**src/rtl/sram_pattern_writer.sv**
```systemverilog
// sram_pattern_writer
//   Write-then-verify initiator for the sram_driver ready/re/start handshake.
//   Writes pattern(addr) to every address, reads the whole array back and
//   compares each word, then reports pass/fail, the mismatch count and the
//   first failing address. A per-phase watchdog aborts a stuck handshake.
//
// Ports
//   clk              in   system clock
//   n_reset          in   synchronous reset, active low (shared with the driver)
//   go               in   start a run; sampled only in IDLE or FINISH
//   ready            in   driver idle/complete flag
//   data_out         in   driver read data, valid when ready rises after a read
//   re               out  1 = read, 0 = write
//   start            out  one-cycle request pulse to the driver
//   address          out  address of the current access
//   data_in          out  write data = pattern(address) during the write phase
//   busy             out  run in progress
//   done             out  run finished (FINISH state)
//   pass             out  valid with done: no mismatches and no timeout
//   timeout          out  a handshake phase exceeded TIMEOUT cycles
//   error_count      out  mismatch count, saturating
//   first_fail_addr  out  address of the first mismatch, 0 if none
module sram_pattern_writer #(
  parameter int              ADDR_WIDTH = 13,
  parameter int              DATA_WIDTH = 8,
  parameter logic [7:0]      SEED       = 8'hA5,
  parameter int              TIMEOUT    = 255
) (
  input  logic                  clk,
  input  logic                  n_reset,
  input  logic                  go,
  input  logic                  ready,
  input  logic [DATA_WIDTH-1:0] data_out,
  output logic                  re,
  output logic                  start,
  output logic [ADDR_WIDTH-1:0] address,
  output logic [DATA_WIDTH-1:0] data_in,
  output logic                  busy,
  output logic                  done,
  output logic                  pass,
  output logic                  timeout,
  output logic [ADDR_WIDTH:0]   error_count,
  output logic [ADDR_WIDTH-1:0] first_fail_addr
);

  typedef enum logic [2:0] {
    S_IDLE, S_WR_ISSUE, S_WR_WAIT_ACK, S_WR_WAIT_DONE,
    S_RD_ISSUE, S_RD_WAIT_ACK, S_RD_WAIT_DONE, S_FINISH
  } state_t;

  localparam logic [ADDR_WIDTH-1:0] LAST_ADDR = '1;
  // Watchdog counts cycles already spent in the current phase; the abort
  // fires on the TIMEOUT-th cycle that still has no progress.
  localparam int                    CNT_W     = (TIMEOUT > 1) ? $clog2(TIMEOUT) : 1;
  localparam logic [CNT_W-1:0]      CNT_LAST  = CNT_W'(TIMEOUT - 1);

  // Pattern is defined over a 13-bit address; narrower addresses are
  // zero-extended, wider ones only contribute their low 13 bits.
  function automatic logic [DATA_WIDTH-1:0] pattern(input logic [ADDR_WIDTH-1:0] a);
    logic [12:0] a13;
    logic [7:0]  p;
    a13 = 13'(a);
    p   = a13[7:0] ^ SEED ^ {3'b000, a13[12:8]};
    return DATA_WIDTH'(p);
  endfunction

  state_t                r_state;
  state_t                w_next;
  logic [ADDR_WIDTH-1:0] r_addr;
  logic                  r_re;
  logic [CNT_W-1:0]      r_wdog;
  logic                  r_timeout;
  logic [ADDR_WIDTH:0]   r_err;
  logic [ADDR_WIDTH-1:0] r_first;

  logic w_go_ok;
  logic w_hs;
  logic w_expired;
  logic w_last;
  logic w_abort;
  logic w_mismatch;

  assign w_go_ok    = go && (r_state == S_IDLE || r_state == S_FINISH);
  assign w_hs       = (r_state != S_IDLE) && (r_state != S_FINISH);
  assign w_expired  = (r_wdog == CNT_LAST);
  assign w_last     = (r_addr == LAST_ADDR);
  assign w_mismatch = (data_out != pattern(r_addr));

  // State register
  always_ff @(posedge clk) begin
    if (!n_reset) r_state <= S_IDLE;
    else          r_state <= w_next;
  end

  // Next-state logic: progress on the awaited ready level wins over expiry
  always_comb begin
    w_next  = r_state;
    w_abort = 1'b0;
    unique case (r_state)
      S_IDLE, S_FINISH: if (go) w_next = S_WR_ISSUE;
      S_WR_ISSUE:       if (ready)  w_next = S_WR_WAIT_ACK;
                        else if (w_expired) w_abort = 1'b1;
      S_WR_WAIT_ACK:    if (!ready) w_next = S_WR_WAIT_DONE;
                        else if (w_expired) w_abort = 1'b1;
      S_WR_WAIT_DONE:   if (ready)  w_next = w_last ? S_RD_ISSUE : S_WR_ISSUE;
                        else if (w_expired) w_abort = 1'b1;
      S_RD_ISSUE:       if (ready)  w_next = S_RD_WAIT_ACK;
                        else if (w_expired) w_abort = 1'b1;
      S_RD_WAIT_ACK:    if (!ready) w_next = S_RD_WAIT_DONE;
                        else if (w_expired) w_abort = 1'b1;
      S_RD_WAIT_DONE:   if (ready)  w_next = w_last ? S_FINISH : S_RD_ISSUE;
                        else if (w_expired) w_abort = 1'b1;
      default:          w_next = S_IDLE;
    endcase
    if (w_abort) w_next = S_FINISH;
  end

  // Outputs derived from state; start is only raised once ready is seen high
  always_comb begin
    start   = 1'b0;
    busy    = w_hs;
    done    = (r_state == S_FINISH);
    pass    = 1'b0;
    data_in = '0;
    if ((r_state == S_WR_ISSUE || r_state == S_RD_ISSUE) && ready) start = 1'b1;
    if (r_state == S_FINISH) pass = (r_err == '0) && !r_timeout;
    if (r_state == S_WR_ISSUE || r_state == S_WR_WAIT_ACK || r_state == S_WR_WAIT_DONE)
      data_in = pattern(r_addr);
  end

  // Address sequencing, watchdog and result registers
  always_ff @(posedge clk) begin
    if (!n_reset) begin
      r_addr    <= '0;
      r_re      <= 1'b0;
      r_wdog    <= '0;
      r_timeout <= 1'b0;
      r_err     <= '0;
      r_first   <= '0;
    end else begin
      if (w_next != r_state) r_wdog <= '0;
      else if (w_hs)         r_wdog <= r_wdog + CNT_W'(1);

      if (w_go_ok) begin
        r_addr    <= '0;
        r_re      <= 1'b0;
        r_timeout <= 1'b0;
        r_err     <= '0;
        r_first   <= '0;
      end

      if (w_abort) r_timeout <= 1'b1;

      if (r_state == S_WR_WAIT_DONE && ready) begin
        if (w_last) begin
          r_addr <= '0;
          r_re   <= 1'b1;
        end else begin
          r_addr <= r_addr + ADDR_WIDTH'(1);
        end
      end

      if (r_state == S_RD_WAIT_DONE && ready) begin
        if (w_mismatch) begin
          if (r_err == '0) r_first <= r_addr;
          if (r_err != '1) r_err   <= r_err + (ADDR_WIDTH+1)'(1);
        end
        if (!w_last) r_addr <= r_addr + ADDR_WIDTH'(1);
      end
    end
  end

  assign re              = r_re;
  assign address         = r_addr;
  assign timeout         = r_timeout;
  assign error_count     = r_err;
  assign first_fail_addr = r_first;

endmodule

```
**config.mk**
```make
export PLATFORM = asap7
export DESIGN_NAME = sram_pattern_writer
export DESIGN_NICKNAME = d
export VERILOG_FILES = /design/src/rtl/sram_pattern_writer.sv
export SDC_FILE = /design/constraint.sdc
export NUM_CORES = 1
export LEC_CHECK = 0
export ABC_AREA = 1
export BUFFER_PORTS_ARGS = -buffer_cell BUFx2_ASAP7_75t_R
export CAP_MARGIN = 30
export CORE_MARGIN = 0.5
export CORE_UTILIZATION = 50
export CORNER = TC
export CTS_CLUSTER_SIZE = 20
export DETAILED_ROUTE_END_ITERATION = 10
export GPL_ROUTABILITY_DRIVEN = 0
export PLACE_DENSITY_LB_ADDON = 0.12
export SYNTH_ARGS = -nofsm -noshare
export SYNTH_HDL_FRONTEND = slang
export SYNTH_SLANG_ARGS = --single-unit
```
**constraint.sdc**
```tcl
# times in ps, capacitances in fF
create_clock -name clk -period 380 [get_ports clk]
set_input_delay 19 -clock clk [delete_from_list [all_inputs] [get_ports clk]]
set_output_delay 19 -clock clk [all_outputs]
set_load 2 [all_outputs]
```
==> results of run 1 <==
synthesized netlist by cell type:
cell      instances
AND2x2           22
AND3x1           24
AND3x2            1
AND4x1            4
AND5x1            5
AO21x1           18
AO21x2            1
AO31x2            1
AO32x1            2
AOI21x1          35
AOI221x1          1
AOI22x1           1
BUFx2             7
BUFx3             4
DFFHQNx1         53
INVx1            69
INVx2             4
INVx3             2
INVx4             1
NAND2x1          43
NAND2x2           3
NAND3x1          18
NAND3x2           2
NOR2x1           46
NOR2x2            4
NOR3x1           10
OA21x2           11
OA22x2            1
OAI21x1          12
OR2x2             2
OR3x1             9
OR4x1             4
XNOR2x2           6
XOR2x2           15
cells by family (layout without fill, tap and decap cells):
| logic type | count (synthesis) | in the layout | share of synthesized area (%) |
|---|---|---|---|
| xor+xnor | 21 | 21 | 6.38 |
| compound gates | 83 | 83 | 17.5 |
| flops | 53 | 53 | 29.3 |
| simple gates | 197 | 197 | 38.6 |
| buf+inv | 87 | 160 | 8.23 |
final cells by class:
type	instances	area [sq um]
clock buffers	6	0.802
clock inverters	2	0.175
fillers	582	41.2
inverters	76	3.48
multi-input cells	301	33.0
flip-flops and latches	53	15.5
well taps	74	2.16
repair buffers	76	5.73
metal layers:
layer | part of all wire (%) | track usage, %
M2 | 42 | 26.1
M3 | 46 | 19.4
M4 | 8.3 | 2.13
M5 | 3.2 | 2.88
M6 | 0 | 0
M7 | 0 | 0
per-stage QoR:
step	total power, mW	setup WS [ps]
finish	0.331	20.3
global route	0.340	6.36
CTS	0.332	10.9
detailed placement	0.237	23.2
global placement	0.237	30.3
floorplan	0.226	19.4
registers in the layout, indices dropped and copies added (netlist names):
signal and count:
address 13, error_count 14, first_fail_addr 13, r_state 3, r_wdog 8, re 1, timeout 1
report_power, final:
part           internal, mW  total, mW  switching (mW)
Clock                0.0425     0.0998          0.0573
Sequential            0.165      0.168         0.00241
Combinational        0.0227     0.0631          0.0404
worst min-delay path, cell delays in order:
cell and delay, ps:
BUFx2 13, BUFx2 17, AO21x1 18, AOI221x1 15
what timing repair did:
item / CTS / global route
setup buffers: 0 / 1
resized for setup: 0 / 0
hold endpoints to repair: 6 / 0
endpoints found under the setup margin: 0 / 8
hold buffers: 2 / 0
final timing paths:
path,endpoint,slack [ps],cells after the start
min reg2reg,error_count[4]$_SDFF_PN0_,62,1
max,r_wdog[4]$_SDFFE_PP0P_,20,13
max reg2reg,r_wdog[4]$_SDFFE_PP0P_,20,13
min,error_count[2]$_SDFF_PN0_,1,4
==> results.yml, run 1 <==
cts:
  clkLatencyLatePin_ps: 62
  clock_path_buffers: 2
  clk_pin_slew_ps: 52
  cts-root-buf: "BUFx2"
  ctsHtreeMaxLevel: 2
  cts.sinks: 53
  cts_tree: "built"
  cts_buffers: 5
sta:
  whs_ps: 1.45
  tightest_slew_ps: 106
  fmax_mhz: 2780
  finalSetupViolCount: 0
  fin_crit_ps: 360
  relSlewSlack_pct: 66.9
  hold_viol: 0
  fin_tns_setup_ps: 0
  slew_viol_final: 0
  rsz0062_at_grt: "false"
  skew_ps: 6.82
  fin_crit_sh_pct: 94.7
worst_setup_path:
  cp_data_arrival_time_ps: 404
  cpMaxStageDelayCell: "DFFHQNx1"
  crit_chain: "NOR2x1 > NAND2x1 > NOR2x1 > NAND2x1 > INVx1 > NAND2x1 > NOR2x1 > INVx1 > NAND2x1 > AOI21x1 > OAI21x1 > BUFx6f > NOR3x1"
  crit_required_ps: 425
  r2r-start: "address[0]$_SDFF_PN0_"
  crit_start: "address[0]$_SDFF_PN0_"
  cp_common_cell: "NAND2x1"
  critPathTopFamily: "simple AND/OR/NAND/NOR gates"
  worst-path-buf-inv: 3
  critPathKind: "register to register"
  cp-start-kind: "register"
  critPathMaxFanout: 8
  critPathCaptureType: "register"
  critPathMaxStageDelay_ps: 76
route:
  drtIter0Drc: 72
  wl_m4_microns: 86
  antenna_left: 0
  wl_per_cell_microns: 1.77
  viasPerCell: 6.52
  drc_errors: 0
  wl_m2_microns: 435
  m3WireLength_microns: 483
  vias: 3835
  wl_mm: 1.04
  first_pass_iters: 2
min_path:
  hp-start: "go"
  worstHoldPathType: "primary input to register"
finish:
  final_cell_mix: "72 x BUFx2, 69 x INVx1, 53 x DFFHQNx1, 46 x NOR2x1, 43 x NAND2x1"
  diodes: 0
  fin_cells: 588
  final_nets: 525
  utilization_pct: 59.6
  finalInstanceArea_sq_um: 60.8
  syn2layout_area_growth_pct: 15.2
  post_route_cells_drive_above_1_share_pct: 31.1
  layout_commonest_cell: "BUFx2"
flow_run:
  cap_violations: 0
synthesis:
  ys_types: 34
  synth_area_leader_cell: "DFFHQNx1"
  synth_warnings: 1
  syn_area_sq_um: 52.8
  synth-seq-area-share_pct: 29.3
  synth_fp_nets: 453
  syn_area_per_cell_sq_um: 0.120
  synthTopCellsByArea: "DFFHQNx1 29%, AOI21x1 7.7%, NOR2x1 7.6%, NAND2x1 7.1%, INVx1 5.7%"
  synth_top_area_share_pct: 29.3
  syn_inst: 441
  ys_ff_latch: 53
floorplanning:
  die-height_microns: 11.3
  dieArea_sq_um: 127
  rows: 37
  start_util_pct: 51.8
  pin_count: 66
  die_w_microns: 11.3
  core-area_sq_um: 102
global_route:
  grt_max_degree: 26
  grt_pass1_vias: 3509
  grt_pass1_wl_mm: 1.66
  track_usage_pct: 10.3
  overflow: 0
placed_design:
  placed_cell_area_sq_um: 59.5
  dp_hpwl_microns: 832
  io_buffer_count: 65
  dp_cells: 577
power:
  p_leak_nw: 57.0
  powerDensity_nw_per_um2: 5440
  ir_drop_mv: 2.26
run_status:
  outcome: "finished, final reports clean"
Note: power is estimated with default switching activity, not from simulation.
==> run 2: changes to the inputs <==
SETUP_SLACK_MARGIN = 40.0   (was not set)
==> run 2 against run 1 <==
First-iteration DRC count rose by 8.3%. Hold slack gained 6.8 ps. Total power down 4.4%. Count of clock-buffer cells in the layout shrank 1. Routed wire length up 1.8%. Flip-flop and latch count stayed put. Critical endpoint is now r_wdog[7]$_SDFFE_PP0P_. Die area unchanged. Register-to-register slack better by 32 ps. Non-clock buffer count is 22 higher. Design area increased by 3.0%. Fmax rose by 9.7%. Final cell count increased by 3.7%.
==> results.yml, run 2 (synthesized netlist as in run 1, its figures left out) <==
route:
  first_pass_iters: 6
  vias: 3917
  dr.max_layer_used: "M5"
  viasPerCell: 6.42
  wl_m4_microns: 91
  wl_m2_microns: 440
  drtIter0Drc: 78
  m3WireLength_microns: 491
  wl_per_cell_microns: 1.73
  wl_mm: 1.06
  drc_errors: 0
  antenna_left: 0
power:
  total_power_mw: 0.316
  p_leak_nw: 60.6
  p_int_mw: 0.212
  powerDensity_nw_per_um2: 5050
  p_sw_mw: 0.104
  ir_drop_mv: 2.57
  swShare_pct: 33.0
  pwr-share-seq_pct: 52.9
  clkPwrFrac_pct: 25.3
  combinationalPowerShare_pct: 21.8
finish:
  diodes: 0
  layout_commonest_cell: "BUFx2"
  post_route_cells_drive_above_1_share_pct: 35.1
  final_nets: 547
  final_cell_mix: "73 x BUFx2, 67 x INVx1, 50 x DFFHQNx1, 46 x NOR2x1, 42 x NAND2x1"
  syn2layout_area_growth_pct: 18.6
  largest_reg_flops: 14
cts:
  ctsHtreeMaxLevel: 2
  cts-root-buf: "BUFx2"
  clk_pin_slew_ps: 55
  clkLatencyLatePin_ps: 65
  cts.sinks: 53
  clock_path_buffers: 2
  cts_tree: "built"
  cts_buffers: 5
worst_setup_path:
  crit_chain: "NOR2x1 > NAND2x1 > NOR2x1 > NAND2x1 > INVx2 > NAND2x2 > BUFx3 > AOI21x1 > NAND3x1 > XOR2x2 > NOR3x1"
  r2r_slack_ps: 52
  rr_endpoint: "r_wdog[7]$_SDFFE_PP0P_"
  critPathKind: "register to register"
  critPathCaptureType: "register"
  crit_required_ps: 427
  critPathMaxFanout: 8
  critPathTopFamily: "simple AND/OR/NAND/NOR gates"
  critPathMaxStageDelay_ps: 69
  worst-path-buf-inv: 2
  r2r-start: "address[2]$_SDFF_PN0_"
  worst-path-stages: 11
  cpMaxStageDelayCell: "DFFHQNx1"
  cp-start-kind: "register"
  rr_worst_depth: 11
  crit_end: "r_wdog[7]$_SDFFE_PP0P_"
  cp_data_arrival_time_ps: 375
  crit_start: "address[2]$_SDFF_PN0_"
floorplanning:
  rows: 37
  dieArea_sq_um: 127
  die-height_microns: 11.3
  die_w_microns: 11.3
  start_util_pct: 51.8
  pin_count: 66
  core-area_sq_um: 102
sta:
  rsz0062_at_grt: "false"
  hold_viol: 0
  whs_ps: 8.29
  slew_viol_final: 0
  fin_tns_setup_ps: 0
  finalSetupViolCount: 0
  fin_crit_ps: 328
  tightest_slew_ps: 120
  fmax_mhz: 3050
  relSlewSlack_pct: 62.6
  fin_crit_sh_pct: 86.3
  skew_ps: 7.92
flow_run:
  cap_violations: 0
global_route:
  grt_pass1_vias: 3591
  overflow: 0
  track_usage_pct: 10.7
  grt_max_degree: 20
  grt_pass1_wl_mm: 1.71
placed_design:
  dp_hpwl_microns: 832
  io_buffer_count: 65
min_path:
  worstHoldPathType: "primary input to register"
run_status:
  outcome: "finished, final reports clean"
==> run 2: cell types whose count changed in the layout (fill, tap and decap cells not counted), sizes merged <==
cell	before	now
INV	78	79
BUF	82	103
==> run 2: through the flow <==
step | setup WS, ps | cell area (sq um) | util [%] | cells
finish | 51.9 | 62.6 | 61.4 | 610
global route | 39.7 | 62.6 | 61.4 | 610
CTS | 41.5 | 61.6 | 60.5 | 600
detailed placement | 15.1 | 59.7 | 58.5 | 578
global placement | 23.1 | 59.7 | 58.5 | 578
floorplan | 19.9 | 52.8 | - | 441
==> run 2: worst min-delay path by stage <==
stage,depth (start not counted),start,to
after detailed placement,3,go,error_count[2]$_SDFF_PN0_
after global routing,3,ready,re$_SDFF_PN0_
after floorplan,2,go,error_count[2]$_SDFF_PN0_
final,3,ready,re$_SDFF_PN0_
after CTS,3,ready,re$_SDFF_PN0_
after global placement,3,go,error_count[2]$_SDFF_PN0_
==> run 2: power by group through the flow <==
stage,Clock [mW],Combinational [mW],Sequential (mW)
finish,0.0799,0.0689,0.167
global route,0.0874,0.0720,0.168
CTS,0.0823,0.0646,0.168
detailed placement,0,0.0620,0.175
global placement,0,0.0620,0.175
floorplan,0,0.0525,0.174
==> run 2: worst reg2reg max path, stage by stage, from the launching register on <==
cell,delay [ps]
DFFHQNx1,69
NOR2x1,21
NAND2x1,20
NOR2x1,21
NAND2x1,26
INVx2,17
NAND2x2,16
BUFx3,20
AOI21x1,11
NAND3x1,20
XOR2x2,48
NOR3x1,22
==> run 2: layer usage <==
layer / track usage [%] / up-vias
M7: 0 / -
M6: 0 / 0
M5: 3.64 / 0
M4: 2.10 / 45
M3: 20.1 / 208
M2: 26.7 / 2056
M1: - / 1608
==> run 2: cell type report <==
| class | count | area (sq um) |
|---|---|---|
| clock buffers | 5 | 0.365 |
| clock inverters | 3 | 0.321 |
| fillers | 592 | 39.4 |
| inverters | 76 | 3.53 |
| multi-input cells | 301 | 33.0 |
| flip-flops and latches | 53 | 15.5 |
| well taps | 74 | 2.16 |
| repair buffers | 98 | 7.70 |
==> run 2: repair_timing <==
item	in CTS	in global routing
gates resized for setup	4	3
setup endpoints to repair	17	20
pin swaps	4	5
setup buffers	11	10
hold buffers	3	0
hold endpoints to repair	3	0
